<file path="src/rtl/seg7_hexa5b_decoder.sv">
// Loopback observer for an active-low 7-segment bus: waits for a pattern to be stable
// for STABLE_CYCLES samples, then decodes it to a 5-bit code. Optional macro: SEG7DEC_BLANK_EN.
module seg7_hexa5b_decoder #(
  parameter int unsigned STABLE_CYCLES = 4
) (
  input  logic       clock,
  input  logic       reset,
  input  logic       enable,
  input  logic [6:0] display,
  output logic [4:0] hexa,
  output logic       valid,
  output logic       error
);

  typedef enum logic [1:0] {
    IDLE  = 2'd0,
    TRACK = 2'd1,
    HOLD  = 2'd2
  } state_t;

  // cnt counts samples already matched, so the decode edge is the one seeing cnt == N-1
  localparam logic [7:0] STABLE_LAST = 8'(STABLE_CYCLES - 1);

  localparam logic [6:0] SEG_LUT [32] = '{
    7'b1000000, 7'b1111001, 7'b0100100, 7'b0110000,
    7'b0011001, 7'b0010010, 7'b0000010, 7'b1111000,
    7'b0000000, 7'b0010000, 7'b0001000, 7'b0000011,
    7'b1000110, 7'b0100001, 7'b0000110, 7'b0001110,
    7'b1111110, 7'b1111101, 7'b1111011, 7'b1110111,
    7'b1101111, 7'b1011111, 7'b0111111, 7'b1111100,
    7'b1110011, 7'b1100111, 7'b1001111, 7'b0011111,
    7'b1110001, 7'b1100011, 7'b1000111, 7'b0001111
  };

  state_t     state_reg, state_next;
  logic [6:0] cap_reg, cap_next;
  logic [7:0] cnt_reg, cnt_next;
  logic [4:0] hexa_reg, hexa_next;
  logic       valid_reg, valid_next;
  logic       error_reg, error_next;

  logic [31:0] match;
  logic [4:0]  code;
  logic        legal;
  logic        blank;
  logic        same;

  for (genvar gi = 0; gi < 32; gi++) begin : g_match
    assign match[gi] = (cap_reg == SEG_LUT[gi]);
  end

  // Patterns are distinct, so at most one match bit is ever set
  always_comb begin
    code  = 5'd0;
    legal = 1'b0;
    for (int i = 0; i < 32; i++) begin
      if (match[i]) begin
        code  = 5'(i);
        legal = 1'b1;
      end
    end
  end

`ifdef SEG7DEC_BLANK_EN
  assign blank = (cap_reg == 7'b1111111);
`else
  assign blank = 1'b0;
`endif

  assign same = (display == cap_reg);

  always_ff @(posedge clock) begin
    if (reset) begin
      state_reg <= IDLE;
      cap_reg   <= 7'd0;
      cnt_reg   <= 8'd0;
      hexa_reg  <= 5'd0;
      valid_reg <= 1'b0;
      error_reg <= 1'b0;
    end else begin
      state_reg <= state_next;
      cap_reg   <= cap_next;
      cnt_reg   <= cnt_next;
      hexa_reg  <= hexa_next;
      valid_reg <= valid_next;
      error_reg <= error_next;
    end
  end

  always_comb begin
    state_next = state_reg;
    case (state_reg)
      IDLE: begin
        if (enable) state_next = TRACK;
      end
      TRACK: begin
        if (!enable)                     state_next = IDLE;
        else if (!same)                  state_next = TRACK;
        else if (cnt_reg == STABLE_LAST) state_next = HOLD;
      end
      HOLD: begin
        if (!enable)    state_next = IDLE;
        else if (!same) state_next = TRACK;
      end
      default: state_next = IDLE;
    endcase
  end

  always_comb begin
    cap_next   = cap_reg;
    cnt_next   = cnt_reg;
    hexa_next  = hexa_reg;
    valid_next = 1'b0;
    error_next = 1'b0;
    case (state_reg)
      IDLE: begin
        if (enable) begin
          cap_next = display;
          cnt_next = 8'd1;
        end
      end
      TRACK: begin
        if (enable) begin
          if (!same) begin
            cap_next = display;
            cnt_next = 8'd1;
          end else if (cnt_reg == STABLE_LAST) begin
            if (legal) begin
              hexa_next  = code;
              valid_next = 1'b1;
            end else if (!blank) begin
              error_next = 1'b1;
            end
          end else begin
            cnt_next = cnt_reg + 8'd1;
          end
        end
      end
      HOLD: begin
        if (enable && !same) begin
          cap_next = display;
          cnt_next = 8'd1;
        end
      end
      default: ;
    endcase
  end

  assign hexa  = hexa_reg;
  assign valid = valid_reg;
  assign error = error_reg;

endmodule

</file>
<file path="config.mk">
export PLATFORM = asap7
export DESIGN_NAME = seg7_hexa5b_decoder
export DESIGN_NICKNAME = d
export VERILOG_FILES = /design/src/rtl/seg7_hexa5b_decoder.sv
export SDC_FILE = /design/constraint.sdc
export NUM_CORES = 1
export LEC_CHECK = 0
export ABC_AREA = 1
export BUFFER_PORTS_ARGS = -buffer_cell BUFx4_ASAP7_75t_R
export CAP_MARGIN = 5
export CORE_MARGIN = 3
export CORE_UTILIZATION = 60
export CORNER = WC
export CTS_BUF_LIST = BUFx2_ASAP7_75t_R
export DETAILED_ROUTE_END_ITERATION = 10
export HOLD_SLACK_MARGIN = 8.0
export PLACE_DENSITY = 0.87
export SYNTH_ARGS = -nofsm -noshare
export SYNTH_HDL_FRONTEND = slang
export SYNTH_SLANG_ARGS = --single-unit
</file>
<file path="constraint.sdc">
# times in ps, capacitances in fF
create_clock -name clock -period 920 [get_ports clock]
set_input_delay 46 -clock clock [delete_from_list [all_inputs] [get_ports clock]]
set_output_delay 46 -clock clock [all_outputs]
set_load 1 [all_outputs]
</file>
<file path="asap7_excerpts/config.mk">
# Some lines of asap7/config.mk
# The design's config.mk overrides what is set with ?=.
export DONT_USE_CELLS          = *x1p*_ASAP7* *xp*_ASAP7*
export DONT_USE_CELLS          += SDF* ICG*
export MIN_ROUTING_LAYER       ?= M2
export MIN_CLK_ROUTING_LAYER   ?= M4
export MAX_ROUTING_LAYER       ?= M7
</file>
<file path="asap7_excerpts/tech.lef">
# Some lines of asap7/lef/asap7_tech_1x_201209.lef
LAYER M2
  TYPE ROUTING ;
  DIRECTION HORIZONTAL ;
  WIDTH 0.018 ;
  PITCH 0.045 0.036 ;
END M2
LAYER M3
  TYPE ROUTING ;
  DIRECTION VERTICAL ;
  PITCH 0.036 ;
  WIDTH 0.018 ;
END M3
LAYER M4
  TYPE ROUTING ;
  DIRECTION HORIZONTAL ;
  PITCH 0.048 ;
  WIDTH 0.024 ;
END M4
LAYER M5
  TYPE ROUTING ;
  DIRECTION VERTICAL ;
  PITCH 0.048 ;
  WIDTH 0.024 ;
END M5
LAYER M6
  TYPE ROUTING ;
  DIRECTION HORIZONTAL ;
  PITCH 0.064 ;
  WIDTH 0.032 ;
END M6
LAYER M7
  TYPE ROUTING ;
  DIRECTION VERTICAL ;
  PITCH 0.064 ;
  WIDTH 0.032 ;
  TYPE ROUTING ;
  DIRECTION VERTICAL ;
END M7
# Some lines of asap7/lef/asap7sc7p5t_28_R_1x_220121a.lef
SITE asap7sc7p5t
  CLASS CORE ;
  SIZE 0.054 BY 0.270 ;
END asap7sc7p5t
</file>
<file path="asap7_excerpts/setRC.tcl">
# Some lines of asap7/setRC.tcl
# Resistance in kohm and capacitance in fF, per um of wire. Final timing uses extracted values instead.
set_layer_rc -layer M2 -resistance 4.62311E-02 -capacitance 1.84542E-01
set_layer_rc -layer M3 -resistance 3.63251E-02 -capacitance 1.53955E-01
set_layer_rc -layer M4 -resistance 2.03083E-02 -capacitance 1.89434E-01
set_layer_rc -layer M5 -resistance 1.93005E-02 -capacitance 1.71593E-01
set_layer_rc -layer M6 -resistance 1.18619E-02 -capacitance 1.76146E-01
set_layer_rc -layer M7 -resistance 1.25311E-02 -capacitance 1.47030E-01
set_wire_rc -signal -resistance 3.23151E-02 -capacitance 1.73323E-01
set_wire_rc -clock -resistance 5.13971E-02 -capacitance 1.44549E-01
</file>
<file path="asap7_excerpts/cells.lib">
/* An excerpt, not the whole library; the values are those that the flow read. It holds, for a
   selection of cell families, the type with the most instances after synthesis of run 1. It also
   covers part of the worst setup path after synthesis of run 1. Some of that path's arcs have their
   delay table, with only the index points near the path's slews and loads. Of an arc's conditions,
   only those that set its delay on the path are kept. Further tables are examples, with their first
   few index points only. All files have the units and conditions of the first. Other cells,
   attributes and tables are omitted. */
/* asap7/lib/NLDM/asap7sc7p5t_AO_RVT_SS_nldm_211120.lib.gz */
library (asap7sc7p5t_AO_RVT_SS_nldm_211120) {
  delay_model : table_lookup;
  capacitive_load_unit (1,ff);
  leakage_power_unit : "1pW";
  time_unit : "1ps";
  voltage_unit : "1V";
  nom_temperature : 100;
  nom_voltage : 0.63;
  operating_conditions (PVT_0P63V_100C) {
    process : 1;
    temperature : 100;
    voltage : 0.63;
  }
  cell (AOI21x1_ASAP7_75t_R) {
    area : 0.11664;
    leakage_power () {
      value : 1808.77;
    }
    pin (Y) {
      direction : output;
      function : "(!A1 * !B) + (!A2 * !B)";
    }
    pin (A1) {
      direction : input;
      capacitance : 1.02945;
    }
    pin (A2) {
      direction : input;
      capacitance : 0.885352;
    }
    pin (B) {
      direction : input;
      capacitance : 1.06635;
    }
  }
}
/* asap7/lib/NLDM/asap7sc7p5t_INVBUF_RVT_SS_nldm_220122.lib.gz */
library (asap7sc7p5t_INVBUF_RVT_SS_nldm_211120) {
  lu_table_template (delay_template_7x7_x1) {
    variable_1 : input_net_transition;
    variable_2 : total_output_net_capacitance;
  }
  cell (BUFx6f_ASAP7_75t_R) {
    area : 0.1458;
    pin (Y) {
      direction : output;
      function : "A";
      timing () {
        related_pin : "A";
        timing_sense : positive_unate;
        timing_type : combinational;
        cell_fall (delay_template_7x7_x1) {
          index_1 ("20, 40, 80");
          index_2 ("5.76, 11.52");
          values ( \
            "32.1925, 37.8381", \
            "39.0962, 44.7122", \
            "49.4843, 55.4354" \
          );
        }
      }
    }
    pin (A) {
      direction : input;
      capacitance : 1.11924;
    }
  }
  cell (INVx1_ASAP7_75t_R) {
    area : 0.04374;
    leakage_power () {
      value : 707.158;
    }
    pin (Y) {
      direction : output;
      function : "!A";
    }
    pin (A) {
      direction : input;
      capacitance : 0.578766;
    }
  }
}
/* asap7/lib/NLDM/asap7sc7p5t_OA_RVT_SS_nldm_211120.lib.gz */
library (asap7sc7p5t_OA_RVT_SS_nldm_211120) {
  lu_table_template (delay_template_7x7_x1) {
    variable_1 : input_net_transition;
    variable_2 : total_output_net_capacitance;
  }
  cell (OA21x2_ASAP7_75t_R) {
    area : 0.10206;
    pin (Y) {
      direction : output;
      function : "(A1 * B) + (A2 * B)";
      timing () {
        related_pin : "B";
        timing_sense : positive_unate;
        timing_type : combinational;
        when : "(A1 * !A2)";
        cell_rise (delay_template_7x7_x1) {
          index_1 ("20, 40");
          index_2 ("1.44, 2.88");
          values ( \
            "35.238, 41.0318", \
            "40.1875, 45.9779" \
          );
        }
      }
    }
    pin (A1) {
      direction : input;
      capacitance : 0.513005;
    }
    pin (A2) {
      direction : input;
      capacitance : 0.542924;
    }
    pin (B) {
      direction : input;
      capacitance : 0.531608;
    }
  }
}
/* asap7/lib/NLDM/asap7sc7p5t_SIMPLE_RVT_SS_nldm_211120.lib.gz */
library (asap7sc7p5t_SIMPLE_RVT_SS_nldm_211120) {
  lu_table_template (delay_template_7x7_x1) {
    variable_1 : input_net_transition;
    variable_2 : total_output_net_capacitance;
  }
  power_lut_template (power_template_7x7_x1) {
    variable_1 : input_transition_time;
    variable_2 : total_output_net_capacitance;
  }
  cell (NAND2x1_ASAP7_75t_R) {
    area : 0.08748;
    leakage_power () {
      value : 1019.9;
    }
    pin (Y) {
      direction : output;
      function : "(!A) + (!B)";
      internal_power () {
        related_pin : "B";
        rise_power (power_template_7x7_x1) {
          index_1 ("5, 10, 20");
          index_2 ("0.72, 1.44, 2.88");
          values ( \
            "0.154834, 0.159677, 0.1632", \
            "0.148475, 0.154539, 0.158739", \
            "0.143537, 0.146808, 0.152931" \
          );
        }
      }
    }
    pin (A) {
      direction : input;
      capacitance : 0.924899;
    }
    pin (B) {
      direction : input;
      capacitance : 0.924444;
    }
  }
  cell (NOR2x1_ASAP7_75t_R) {
    area : 0.08748;
    leakage_power () {
      value : 1352.53;
    }
    pin (Y) {
      direction : output;
      function : "(!A * !B)";
      timing () {
        related_pin : "A";
        timing_sense : negative_unate;
        timing_type : combinational;
        cell_rise (delay_template_7x7_x1) {
          index_1 ("10, 20");
          index_2 ("1.44, 2.88");
          values ( \
            "20.2614, 29.4979", \
            "23.1218, 32.4145" \
          );
        }
      }
    }
    pin (A) {
      direction : input;
      capacitance : 0.940205;
    }
    pin (B) {
      direction : input;
      capacitance : 0.955654;
    }
  }
  cell (XNOR2x1_ASAP7_75t_R) {
    area : 0.17496;
    pin (Y) {
      direction : output;
      function : "(A * B) + (!A * !B)";
      timing () {
        related_pin : "B";
        timing_sense : positive_unate;
        timing_type : combinational;
        when : "A";
        cell_fall (delay_template_7x7_x1) {
          index_1 ("5, 10, 20");
          index_2 ("0.72, 1.44");
          values ( \
            "25.6039, 29.362", \
            "27.3878, 31.1442", \
            "31.0089, 34.7693" \
          );
        }
      }
    }
    pin (A) {
      direction : input;
      capacitance : 1.3931;
    }
    pin (B) {
      direction : input;
      capacitance : 1.40192;
    }
  }
}
</file>
## Yosys cells after proc, flatten, opt, wreduce, memory -nomap -nowiden

Index checks and enable logic that the tools add are counted.

| word-level totals | value |
|---|---|
| memory bits (writable) | 0 |
| word-level logic and storage cells | 146 |
| bits in registers | 24 |
| bits of input ports | 10 |
| latch bits | 0 |
| memories | 0 |
| output and inout port bits | 7 |
| bits in read-only memories | 0 |

| cells by class | value |
|---|---|
| bitwise gates (word level) | 4 |
| divide/modulo/power cells | 0 |
| shift-type cells | 0 |
| mux-type cells | 83 |
| add/sub/neg operators | 1 |
| equality and inequality tests | 42 |
| magnitude comparators | 0 |
| reduce and logical (&&, ||, !) cells | 10 |
| multipliers | 0 |

Operators with widths:

| cell | count |
|---|---|
| 5-bit 2-to-1 mux | 30 |
| 7-bit equality test, second input constant | 17 |
| 8-bit 2-to-1 mux | 5 |
| 1-bit 2-to-1 mux | 35 |
| 7-bit by 5-bit equality test with 1-bit output, second input constant | 4 |
| 7-bit by 6-bit equality test with 1-bit output, second input constant | 4 |
| 7-bit 2-to-1 mux | 4 |
| 8-bit case mux with 3 select lines | 1 |
| 7-bit by 4-bit equality test with 1-bit output, second input constant | 3 |
| 7-bit case mux with 3 select lines | 1 |
| 5-bit AND reduction | 3 |
| 7-bit by 2-bit equality test with 1-bit output, second input constant | 2 |
| 2-bit 2-to-1 mux | 6 |
| 8-bit by 1-bit adder with 8-bit output, second input constant | 1 |
| 8-bit by 2-bit equality test with 1-bit output, second input constant | 1 |
| 2-bit inequality test, second input constant | 4 |
| 7-bit by 3-bit equality test with 1-bit output, second input constant | 1 |
| 7-bit equality test | 1 |
| 7-bit zero test | 1 |
| 3-bit inequality test, second input constant | 2 |
| 2-bit case mux with 3 select lines | 1 |
| 5-bit OR reduction | 1 |
| 4-bit inequality test, second input constant | 1 |
| 1-bit inverter | 4 |
| other kinds (7) | 7 |

## Depth between registers and ports, before layout

Gate-level depths: netlist of run 1.

| logic depth | value |
|---|---|
| word-level depth | 34 |
| depth in mapped cells | 12 |
| mapped depth without buffers | 11 |

## Worst setup path after synthesis of run 1

Ideal clock, no wire load.

| timing path | value |
|---|---|
| path type | reg2reg |
| start point | register cap_reg[6] |
| end point | register cap_reg[0] |
| arrival | 445.6 ps |
| cell stages (with the launch flop) | 11 |
| setup slack | 446.0 ps |
| setup time | 28.4 ps |
| required time | 891.6 ps |
| path through | DFFHQNx1 -> BUFx6f -> XNOR2x1 -> NOR2x1 -> NAND2x2 -> OA21x2 -> AOI21x1 -> NOR2x2 -> BUFx6f -> AOI21x1 -> OA21x2 |

| on the way | value |
|---|---|
| cells in the longest elaborated chain, start to end | 5 |
| elaborated cells between the ends (all ways) | 6 |

RTL lines:

| element | RTL line | source |
|---|---|---|
| from (decl) | 36 | `logic [6:0] cap_reg, cap_next;` |
| from (signal assigned) | 82 | `cap_reg <= cap_next;` |
| 7-bit equality test (*) | 70 | `assign same = (display == cap_reg);` |
| 1-bit zero test | 140 | `if (enable && !same) begin` |
| 1-bit logical AND | 140 |  |
| 2-bit inequality test (no line) | n/a |  |
| 5-bit AND reduction (no line) (*) | n/a |  |

Mark *: on every way between the ends. The rest lies on a longest branch, timed or not.
A chain may end at the register's enable or synchronous reset.

## Worst setup path in the final report of run 1

| timing path | value |
|---|---|
| start point | register cap_reg[5] |
| end point | register cnt_reg[1] |

| on the way | value |
|---|---|
| cells in the longest elaborated chain, start to end | 5 |
| elaborated cells between the ends (all ways) | 9 |

RTL lines:

| element | RTL line | source |
|---|---|---|
| 7-bit equality test (*) | 70 |  |
| 1-bit zero test | 140 |  |
| 1-bit logical AND | 140 |  |
| 2-bit inequality test (no line) | n/a |  |
| 5-bit AND reduction (no line) | n/a |  |
| to (signal assigned) | 83 | `cnt_reg <= cnt_next;` |
| to (decl) | 37 | `logic [7:0] cnt_reg, cnt_next;` |

Mark *: on every way between the ends. The rest lies on a longest branch, timed or not. The select of a mux whose other input is x is not followed.

## The excerpt's cells in the synthesized netlist of run 1

Instances and area:

| library cell | count | area of all instances (sq um) |
|---|---|---|
| NAND2x1 | 48 | 4.199 |
| NOR2x1 | 35 | 3.062 |
| INVx1 | 35 | 1.531 |
| AOI21x1 | 25 | 2.916 |
| OA21x2 | 12 | 1.225 |
| XNOR2x1 | 3 | 0.525 |
| BUFx6f | 3 | 0.437 |
| types not in the excerpt (23) | 125 | 18.750 |
| all cells | 286 | 32.645 |

## Slew, load and delay along the worst setup path after synthesis of run 1

Ideal clock, no wire load.

| launch | value |
|---|---|
| path type | reg2reg |
| clock arrival at the launching flip-flop | 0.0 ps |

Arc by arc:

| library cell | pins | transitions | input slew (ps) | fanout | load (fF) | arc delay (ps) | output arrival (ps) |
|---|---|---|---|---|---|---|---|
| DFFHQNx1 | CLK->QN | rise->fall | 0.0 | 1 | 1.12 | 71.7 | 71.7 |
| BUFx6f | A->Y | fall->fall | 35.8 | 8 | 7.18 | 39.1 | 110.8 |
| XNOR2x1 | B->Y | fall->fall | 19.8 | 1 | 0.94 | 32.1 | 142.9 |
| NOR2x1 | A->Y | fall->rise | 19.5 | 1 | 1.79 | 25.3 | 168.1 |
| NAND2x2 | A->Y | rise->fall | 33.0 | 3 | 2.70 | 20.3 | 188.4 |
| OA21x2 | A1->Y | fall->fall | 20.8 | 1 | 0.88 | 38.0 | 226.4 |
| AOI21x1 | A2->Y | fall->rise | 15.2 | 8 | 9.01 | 70.2 | 296.6 |
| NOR2x2 | B->Y | rise->fall | 136.6 | 5 | 4.65 | 53.6 | 350.3 |
| BUFx6f | A->Y | fall->fall | 55.4 | 10 | 6.44 | 43.8 | 394.0 |
| AOI21x1 | A2->Y | fall->rise | 19.6 | 1 | 0.53 | 17.5 | 411.5 |
| OA21x2 | B->Y | rise->rise | 30.3 | 1 | 0.52 | 34.1 | 445.6 |

| at the end point | value |
|---|---|
| arrival | 445.6 ps |
| required time | 891.6 ps |
| setup slack | 445.9 ps |

==> out/results.tsv, run 1 <==
stage	metric	value	unit
clock_network	cts_tree	done	
synth	ys_warn_count	1	
timing	rsz0062_at_grt	no	
detailed_routing	via_per_inst	6.08	
job	max_cap_violations	0	
synth	yosysSeqAreaShare	21.4	%
synth	syn_area	32.6	um^2
pwr	p_sw	0.0192	mW
pwr	cellPowerDensity	1540	nW/um^2
detailed_routing	finalWirelength	542	um
die	rows	26	
critical_path	reg2reg_depth	8	
global_route	track_usage	3.84	%
synth	syn_area_per_cell	0.114	um^2
finish	fin_util	67.3	%
detailed_routing	num_vias	2099	
synth	syn-num-nets	296	
detailed_routing	drc	0	
pwr	pwr-share-seq	50.5	%
clock_network	clk_latency	73	ps
finish	fillers	277	
critical_path	cp.arrival	668	ps
critical_path	critPathKind	register to register	
detailed_routing	firstDrtPassIters	2	
detailed_routing	ant_nets	0	
timing	max-slew-margin-rel	46.5	%
critical_path	cp_data_required_time	977	ps
timing	tns	0	ps
hold_path	hold_class	input port to register	
finish	most-common-layout-cells	NAND2x1 (48), INVx1 (35), NOR2x1 (35), AOI21x1 (25), DFFHQNx1 (24)	
global_route	grt_max_degree	21	
critical_path	cp-end-kind	register	
clock_network	htreeDepth	1	
die	die_w	13.4	um
synth	synth-main-ff-cell	DFFHQNx1	
die	die_y	13.4	um
detailed_routing	wl_per_cell	1.57	um
placement	post-dp-hpwl	474	um
clock_network	holdBufCountCts	0	
critical_path	path_cells	XNOR2x2 > NOR2x1 > NAND2x2 > OA21x2 > AOI21x1 > NOR2x1 > OR2x2 > AOI21x1	
synth	synth_top_area_share	21.4	%
clock_network	cts_buffers	3	
timing	hold_viol_final	0	
timing	max_freq	1640	MHz
timing	worstMarginPinSlew	171	ps
synth	synthCells	286	
pwr	internal_power	0.0338	mW
clock_network	clk_pin_slew	62	ps
timing	slew_violations	0	
placement	routabilityCongestion	0.524	
synth	yosysTopAreaCell	DFFHQNx1	
global_route	grt_pass1_wl	931	um
global_route	grt-ovfl-total	0	
synth	ys_types	30	
finish	seqCellArea	7.00	um^2
timing	fin_crit_sh	66.4	%
finish	diodes	0	
clock_network	ctsResizeCount	0	
die	start_util	63.3	%
pwr	max-vdd-ir-drop	0.000410	V
hold_path	worstHoldPathCells	2	
synth	synth-seq-cells	24	
pwr	power_frac_clock	18.3	%
finish	layout.nets	305	
clock_network	root_buffer	BUFx2	
finish	multiInputGateArea	22.6	um^2
pwr	leakagePower	414	nW
pwr	swShare	36.0	%
critical_path	cp_max_fo	11	
die	die_area	179	um^2
timing	skew	6.63	ps
finish	drive_gt1_share	21.8	%
die	core_area	51.6	um^2
placement	portBuffers	16	
timing	layout_min_cycle_time	611	ps
finish	syn_to_final_growth	6.34	%
finish	final_common_cell	NAND2x1	
clock_network	cts_sinks	24	
synth	synthArstFlopShare	0	%
run_status	status	finished, final reports clean	
global_route	grt_pass1_vias	2041	
pwr	power.total	0.0534	mW
timing	setup_viol_count_final	0	
finish	largest_reg_flops	8	
critical_path	start_kind	register	
clock_network	cts_setup_buffers	0	
critical_path	critPathSlowestCell	DFFHQNx1	
clock_network	clk_path_buf_depth	2	
synth	ys_top_cells_by_area	DFFHQNx1 (21%), NAND2x1 (13%), NOR2x1 (9.4%)	
detailed_routing	drt_iter0_drc	72	
critical_path	slowest_delay	159	ps
pwr	power_frac_comb	31.2	%
die	io_pins	17	
[synth_stat cells (4+ instances only)]
master    instances
XOR2x2            6
INVx1            35
BUFx4f            4
AOI21x1          25
OAI21x1          14
OA21x2           12
AND4x1            4
NOR2x1           35
DFFHQNx1         24
AND3x1           12
NAND3x1           9
INVx2             4
NOR3x1            7
NAND2x1          48
AND2x2           18
[power by group through the flow]
stage          Clock, mW  Sequential [mW]  Combinational, mW
6_report         0.00978           0.0270             0.0167
5_1_grt           0.0107           0.0271             0.0176
4_1_cts          0.00998           0.0270             0.0167
3_5_place_dp           0           0.0280             0.0167
3_3_place_gp           0           0.0279             0.0165
2_1_floorplan          0           0.0264             0.0172
[through the flow]
step	instance area [um^2]	instances	hold slack [ps]	setup WS, ps
2_1_floorplan	32.6	286	71.8	446
3_3_place_gp	34.5	342	93.0	329
3_5_place_dp	34.5	342	93.3	315
4_1_cts	34.7	345	18.5	310
5_1_grt	34.7	345	17.8	287
6_report	34.7	345	20.3	309
[per-layer routing]
metal	up-vias	share of wire (%)	wire, um	GRT usage [%]
M7	-	0	0	0
M6	0	0	0	0
M5	0	2.4	13	0.874
M4	12	10	55	1.43
M3	83	48	262	7.60
M2	1085	39	211	8.60
M1	919	-	-	-
[final timing paths]
path | from | slack, ps | end
worst max register to register | cap_reg[5] | 309 | cnt_reg[1]
worst max-delay path | cap_reg[5] | 309 | cnt_reg[1]
worst min register to register | hexa[0] | 92 | hexa[0]
worst min-delay path | reset | 20 | hexa[4]
[critical path: cells and delay by family (launching register included)]
| family | cells | cell delay, ps |
|---|---|---|
| AOI/OAI and AO/OA | 3 | 131 |
| xor gates and xnor gates | 1 | 80 |
| DFF | 1 | 159 |
| and+or+nand+nor | 4 | 222 |
[cells by family (layout without fill, tap and decap cells)]
logic type	after synthesis	in the layout	share of synthesized area [%]
and+or+nand+nor	138	138	41.4
xor gates and xnor gates	13	13	6.65
AOI/OAI and AO/OA	60	60	21.2
DFF	24	24	21.4
buffers and inverters	51	58	9.38
[area by class of cell]
type                    count  share of cell area, %
inverters                  39                   5.08
multi-input cells         211                   65.1
repair buffers             16                   4.70
well taps                  52                   4.37
clock buffers               3                  0.630
flip-flops and latches     24                   20.2
No activity file was read; power rests on OpenSTA's default activity.
==> run 2: changes to the inputs <==
--- a/config.mk
+++ b/config.mk
@@ -9,12 +9,12 @@
 export BUFFER_PORTS_ARGS = -buffer_cell BUFx4_ASAP7_75t_R
 export CAP_MARGIN = 5
 export CORE_MARGIN = 3
-export CORE_UTILIZATION = 60
+export CORE_UTILIZATION = 56
 export CORNER = WC
 export CTS_BUF_LIST = BUFx2_ASAP7_75t_R
 export DETAILED_ROUTE_END_ITERATION = 10
 export HOLD_SLACK_MARGIN = 8.0
-export PLACE_DENSITY = 0.87
+export PLACE_DENSITY = 0.85
 export SYNTH_ARGS = -nofsm -noshare
 export SYNTH_HDL_FRONTEND = slang
 export SYNTH_SLANG_ARGS = --single-unit
==> constraint.sdc (replaced) <==
# times in ps, capacitances in fF
create_clock -name clock -period 530 [get_ports clock]
set_input_delay 26.5 -clock clock [delete_from_list [all_inputs] [get_ports clock]]
set_output_delay 26.5 -clock clock [all_outputs]
set_load 1 [all_outputs]
==> run 2 against run 1 <==
Cell area grew 3.5%. Clock skew rose by 0.33 ps. Sequential share of layout area is 0.56 points lower. Largest cell class unchanged.
==> out/results.tsv, run 2 (synthesis results as in run 1) <==
stage	metric	value	unit	change
finish	largest_reg_flops	8		unchanged
finish	diodes	0		unchanged
die	die_area	186	um^2	+3.9%
run_status	status	finished, final reports clean		
detailed_routing	wl_per_cell	1.57	um	about the same
global_route	track_usage	3.86	%	+0.016 points
timing	rsz0062_at_grt	no		
job	max_cap_violations	0		unchanged
critical_path	cp_data_required_time	583	ps	-394 ps
detailed_routing	drc	0		unchanged
finish	drive_gt1_share	26.4	%	+4.5 points
critical_path	cp-end-kind	register		
critical_path	critPathSlowestCell	DFFHQNx2		
clock_network	cts_buffers	3		unchanged
clock_network	clk_path_buf_depth	2		unchanged
clock_network	htreeDepth	1		unchanged
critical_path	path_cells	NOR2x1 > AND2x2 > NAND2x1 > NAND2x1 > NOR2x1 > NAND3x1 > NOR3x1 > INVx1 > AND3x1		
detailed_routing	finalWirelength	567	um	+4.6%
timing	hold_viol_final	0		unchanged
finish	layout.nets	319		+4.6%
finish	seqCellArea	7.04	um^2	+0.62%
die	die_w	13.6	um	+1.9%
timing	whs	12.9	ps	-7.33 ps
timing	max_freq	1970	MHz	+20%
hold_path	hold_class	input port to register		
die	rows	27		+3.8%
clock_network	cts_setup_buffers	0		unchanged
timing	slew_violations	0		unchanged
detailed_routing	via_per_inst	6.11		+0.49%
timing	fin_crit_sh	95.9	%	+30 points
placement	dpl-instance-area	35.3	um^2	+2.3%
finish	fin_area	35.9	um^2	+3.5%
finish	most-common-layout-cells	NAND2x1 (48), INVx1 (35), NOR2x1 (35), AOI21x1 (25), DFFHQNx1 (21)		
clock_network	cts_sinks	24		unchanged
finish	final_common_cell	NAND2x1		
global_route	grt_pass1_vias	2102		+3.0%
placement	placed_cells_incl_taps	353		+3.2%
pwr	cellPowerDensity	2630	nW/um^2	+71%
global_route	grt_pass1_wl	953	um	+2.4%
placement	routabilityCongestion	0.541		+3.4%
timing	setup_viol_count_final	0		unchanged
critical_path	cp.arrival	561	ps	-107 ps
timing	worstMarginPinSlew	107	ps	-64.5 ps
finish	fin_util	65.2	%	-2.2 points
placement	portBuffers	16		unchanged
die	start_util	59.2	%	-4.1 points
clock_network	root_buffer	BUFx2		
die	io_pins	17		unchanged
global_route	grt-ovfl-total	0		unchanged
timing	max-slew-margin-rel	66.7	%	+20 points
finish	fillers	318		+15%
timing	tns	0	ps	unchanged
critical_path	cp_max_fo	7		-4
detailed_routing	drt_iter0_drc	40		-44%
placement	post-dp-hpwl	483	um	+1.9%
finish	syn_to_final_growth	10.0	%	
detailed_routing	firstDrtPassIters	2		unchanged
critical_path	slowest_delay	134	ps	-25 ps
timing	skew	6.96	ps	+0.334 ps
clock_network	clk_latency	73	ps	about the same
finish	fin_cells	361		+4.6%
die	die_y	13.6	um	+1.9%
detailed_routing	ant_nets	0		unchanged
detailed_routing	num_vias	2207		+5.1%
timing	layout_min_cycle_time	508	ps	-102 ps
pwr	max-vdd-ir-drop	0.000977	V	+140%
clock_network	clk_pin_slew	63	ps	about the same
placement	preCtsSetupSlack	28.5	ps	-287 ps
critical_path	critPathKind	register to register		
clock_network	cts_tree	done		
pwr	power.total	0.0945	mW	+77%
die	core_area	55.1	um^2	+6.9%
timing	setup_slack	21.6	ps	-288 ps
global_route	grt_max_degree	21		unchanged
finish	multiInputGateArea	22.6	um^2	unchanged
pwr	leakagePower	434	nW	+4.9%
critical_path	start_kind	register		
==> run 2: cell count changes in the layout (fill, tap and decap cells not counted) <==
cell | before | now
DFFHQNx1 | 24 | 21
BUFx3 | 0 | 1
BUFx6f | 0 | 1
BUFx2 | 3 | 15
DFFHQNx2 | 0 | 3
==> run 2: worst paths after layout <==
| path | startpoint | to | slack (ps) | cells past startpoint |
|---|---|---|---|---|
| max | cap_reg[1] | valid | 22 | 9 |
| min | display[4] | cap_reg[4] | 13 | 4 |
| max reg2reg | cap_reg[1] | valid | 22 | 9 |
| min reg2reg | hexa[0] | hexa[0] | 92 | 3 |
==> run 2: power by group <==
group          internal (mW)  switching (mW)  total, mW
clock network        0.00461          0.0125     0.0171
logic                 0.0121          0.0190     0.0315
registers             0.0434         0.00254     0.0460
total                 0.0601          0.0340     0.0945
==> run 2: per-layer routing <==
| metal | track usage [%] | wire (um) |
|---|---|---|
| M2 | 8.57 | 227 |
| M3 | 7.75 | 273 |
| M4 | 1.45 | 58 |
| M5 | 0.770 | 8 |
| M6 | 0 | 0 |
| M7 | 0 | 0 |
==> run 2: layout make-up <==
class	count	share of cell area, %
multi-input cells	211	62.9
inverters	39	4.91
well taps	54	4.38
repair buffers	30	7.63
clock buffers	3	0.609
flip-flops and latches	24	19.6
==> run 2: repair_timing <==
item,4_1_cts,5_1_grt
resized for setup,0,3
hold buffers,1,4
setup endpoints to repair,0,6
hold endpoints to repair,12,4
==> run 2: worst max-delay path: cells and delay by family (launching register included) <==
kind | cells | cell delay, ps
buffers and inverters | 1 | 25
AND/OR/NAND/NOR | 8 | 326
flip-flops | 1 | 134
==> run 3: changes to the inputs <==
--- a/config.mk
+++ b/config.mk
@@ -9,12 +9,12 @@
 export BUFFER_PORTS_ARGS = -buffer_cell BUFx4_ASAP7_75t_R
 export CAP_MARGIN = 5
 export CORE_MARGIN = 3
-export CORE_UTILIZATION = 56
+export CORE_UTILIZATION = 60
 export CORNER = WC
 export CTS_BUF_LIST = BUFx2_ASAP7_75t_R
 export DETAILED_ROUTE_END_ITERATION = 10
 export HOLD_SLACK_MARGIN = 8.0
-export PLACE_DENSITY = 0.85
+export PLACE_DENSITY = 0.87
 export SYNTH_ARGS = -nofsm -noshare
 export SYNTH_HDL_FRONTEND = slang
 export SYNTH_SLANG_ARGS = --single-unit
==> constraint.sdc (replaced) <==
# times in ps, capacitances in fF
create_clock -name clock -period 562 [get_ports clock]
set_input_delay 56.2 -clock clock [delete_from_list [all_inputs] [get_ports clock]]
set_output_delay 56.2 -clock clock [all_outputs]
set_load 1 [all_outputs]
==> run 3 against run 2 <==
First-iteration DRC count down 25%. Critical path depth stayed put. Largest cell class unchanged. Critical path type unchanged. Count of clock-buffer cells in the layout is the same. Cell area is 2.4% lower. Largest power group unchanged. Via count shrank 2.1%. Register-to-register slack better by 9 ps.
==> out/results.tsv, run 3 (synthesis results as in run 1) <==
stage	metric	value	unit	change
clock_network	cts_sinks	24		unchanged
timing	setup_viol_count_final	0		unchanged
run_status	status	finished, final reports clean		
finish	drive_gt1_share	23.2	%	-3.2 points
detailed_routing	drt_iter0_drc	30		-25%
critical_path	start_kind	register		
detailed_routing	wl_per_cell	1.55	um	-1.0%
critical_path	cpMostUsedCell	NAND2x1		
pwr	p_sw	0.0316	mW	-6.9%
timing	fin_crit_sh	94.5	%	-1.5 points
critical_path	cp.arrival	582	ps	+21 ps
clock_network	cts_buffers	3		unchanged
placement	dpl-instance-area	34.9	um^2	-1.2%
die	die_y	13.4	um	-1.9%
clock_network	clk_path_buf_depth	2		unchanged
placement	routabilityCongestion	0.529		-2.3%
finish	fin_area	35.1	um^2	-2.4%
critical_path	critPathSlowestCell	DFFHQNx1		
clock_network	ctsResizeCount	0		unchanged
die	rows	26		-3.7%
placement	preCtsSetupSlack	43.3	ps	+14.7 ps
clock_network	clk_pin_slew	63	ps	about the same
finish	largest_reg_flops	8		unchanged
pwr	leakagePower	420	nW	-3.2%
timing	tns	0	ps	unchanged
pwr	pwr-share-seq	50.1	%	+1.5 points
pwr	swShare	36.0	%	+0.097 points
finish	diodes	0		unchanged
global_route	grt_max_degree	21		unchanged
detailed_routing	drc	0		unchanged
placement	placed_cells_incl_taps	347		-1.7%
pwr	cellPowerDensity	2500	nW/um^2	-4.9%
critical_path	cp_data_required_time	613	ps	+30 ps
clock_network	cts_setup_buffers	0		unchanged
hold_path	hold_class	input port to register		
finish	fin_util	68.0	%	+2.9 points
global_route	grt_pass1_wl	921	um	-3.4%
placement	post-dp-hpwl	459	um	-4.9%
pwr	power.total	0.0877	mW	-7.2%
pwr	max-vdd-ir-drop	0.000867	V	-11%
finish	fin_cells	350		-3.0%
clock_network	clk_latency	73	ps	about the same
detailed_routing	num_vias	2160		-2.1%
global_route	track_usage	3.79	%	-0.070 points
timing	skew	7.23	ps	+0.267 ps
timing	max_freq	1880	MHz	-4.2%
timing	whs	30.7	ps	+17.8 ps
timing	worstMarginPinSlew	138	ps	+31.0 ps
critical_path	slowest_delay	131	ps	-2 ps
finish	final_common_cell	NAND2x1		
pwr	internal_power	0.0557	mW	-7.4%
critical_path	critPathKind	register to register		
timing	max-slew-margin-rel	57.0	%	-9.7 points
clock_network	holdBufCountCts	0		-1
pwr	power_frac_comb	31.7	%	-1.6 points
die	core_area	51.6	um^2	-6.5%
global_route	grt-ovfl-total	0		unchanged
die	die_w	13.4	um	-1.9%
clock_network	cts_tree	done		
die	start_util	63.3	%	+4.1 points
pwr	power_frac_clock	18.2	%	about the same
clock_network	htreeDepth	1		unchanged
critical_path	cp-end-kind	register		
detailed_routing	ant_nets	0		unchanged
timing	hold_viol_final	0		unchanged
die	die_area	179	um^2	-3.8%
finish	syn_to_final_growth	7.46	%	
finish	layout.nets	310		-2.8%
timing	layout_min_cycle_time	531	ps	+22.5 ps
detailed_routing	via_per_inst	6.17		+0.95%
detailed_routing	firstDrtPassIters	2		unchanged
timing	rsz0062_at_grt	no		
finish	most-common-layout-cells	NAND2x1 (48), INVx1 (35), NOR2x1 (35), AOI21x1 (25), DFFHQNx1 (24)		
die	io_pins	17		unchanged
clock_network	root_buffer	BUFx2		
timing	setup_slack	31.1	ps	+9.47 ps
critical_path	path_cells	NAND2x1 > NOR2x1 > NAND2x1 > NAND2x1 > NOR2x1 > NAND3x1 > NOR3x1 > OAI21x1 > AOI21x1		
timing	slew_violations	0		unchanged
detailed_routing	finalWirelength	544	um	-4.1%
global_route	grt_pass1_vias	2031		-3.4%
placement	portBuffers	16		unchanged
critical_path	cp_max_fo	7		unchanged
job	max_cap_violations	0		unchanged
finish	fillers	292		-8.2%
run 3: power by group through the flow:
stage / Sequential [mW] / Clock (mW) / Combinational [mW]
final: 0.0439 / 0.0160 / 0.0278
after global routing: 0.0441 / 0.0177 / 0.0293
after CTS: 0.0439 / 0.0163 / 0.0279
after detailed placement: 0.0456 / 0 / 0.0278
after global placement: 0.0455 / 0 / 0.0275
after floorplan: 0.0432 / 0 / 0.0280
run 3: routing by layer:
layer	global-route usage, %	vias to the layer above	wire (um)
M1	-	928	-
M2	8.61	1139	217
M3	7.38	80	263
M4	1.41	13	51
M5	0.851	0	12
M6	0	0	0
M7	0	-	0
run 3: layout make-up:
class	count	area [um^2]	share of cell area, %
tap	52	1.52	4.32
inverter	39	1.76	5.03
sequential	24	7.00	20.0
timing repair buffer	21	2.00	5.69
multi-input combinational	211	22.6	64.4
clock buffer	3	0.219	0.623
run 3: worst max-delay path, delay by kind of cell, from the launching register on:
family | cells | cell delay [ps]
AND/OR/NAND/NOR | 7 | 325
AO/OA/AOI/OAI | 2 | 50
flip-flops | 1 | 131
run 3: worst paths after layout:
path                end  cells after the start  slack (ps)        from
max reg2reg     hexa[1]                      9          31  cap_reg[0]
min          cnt_reg[2]                      2          31       reset
min reg2reg     hexa[3]                      3          92     hexa[3]
max             hexa[1]                      9          31  cap_reg[0]
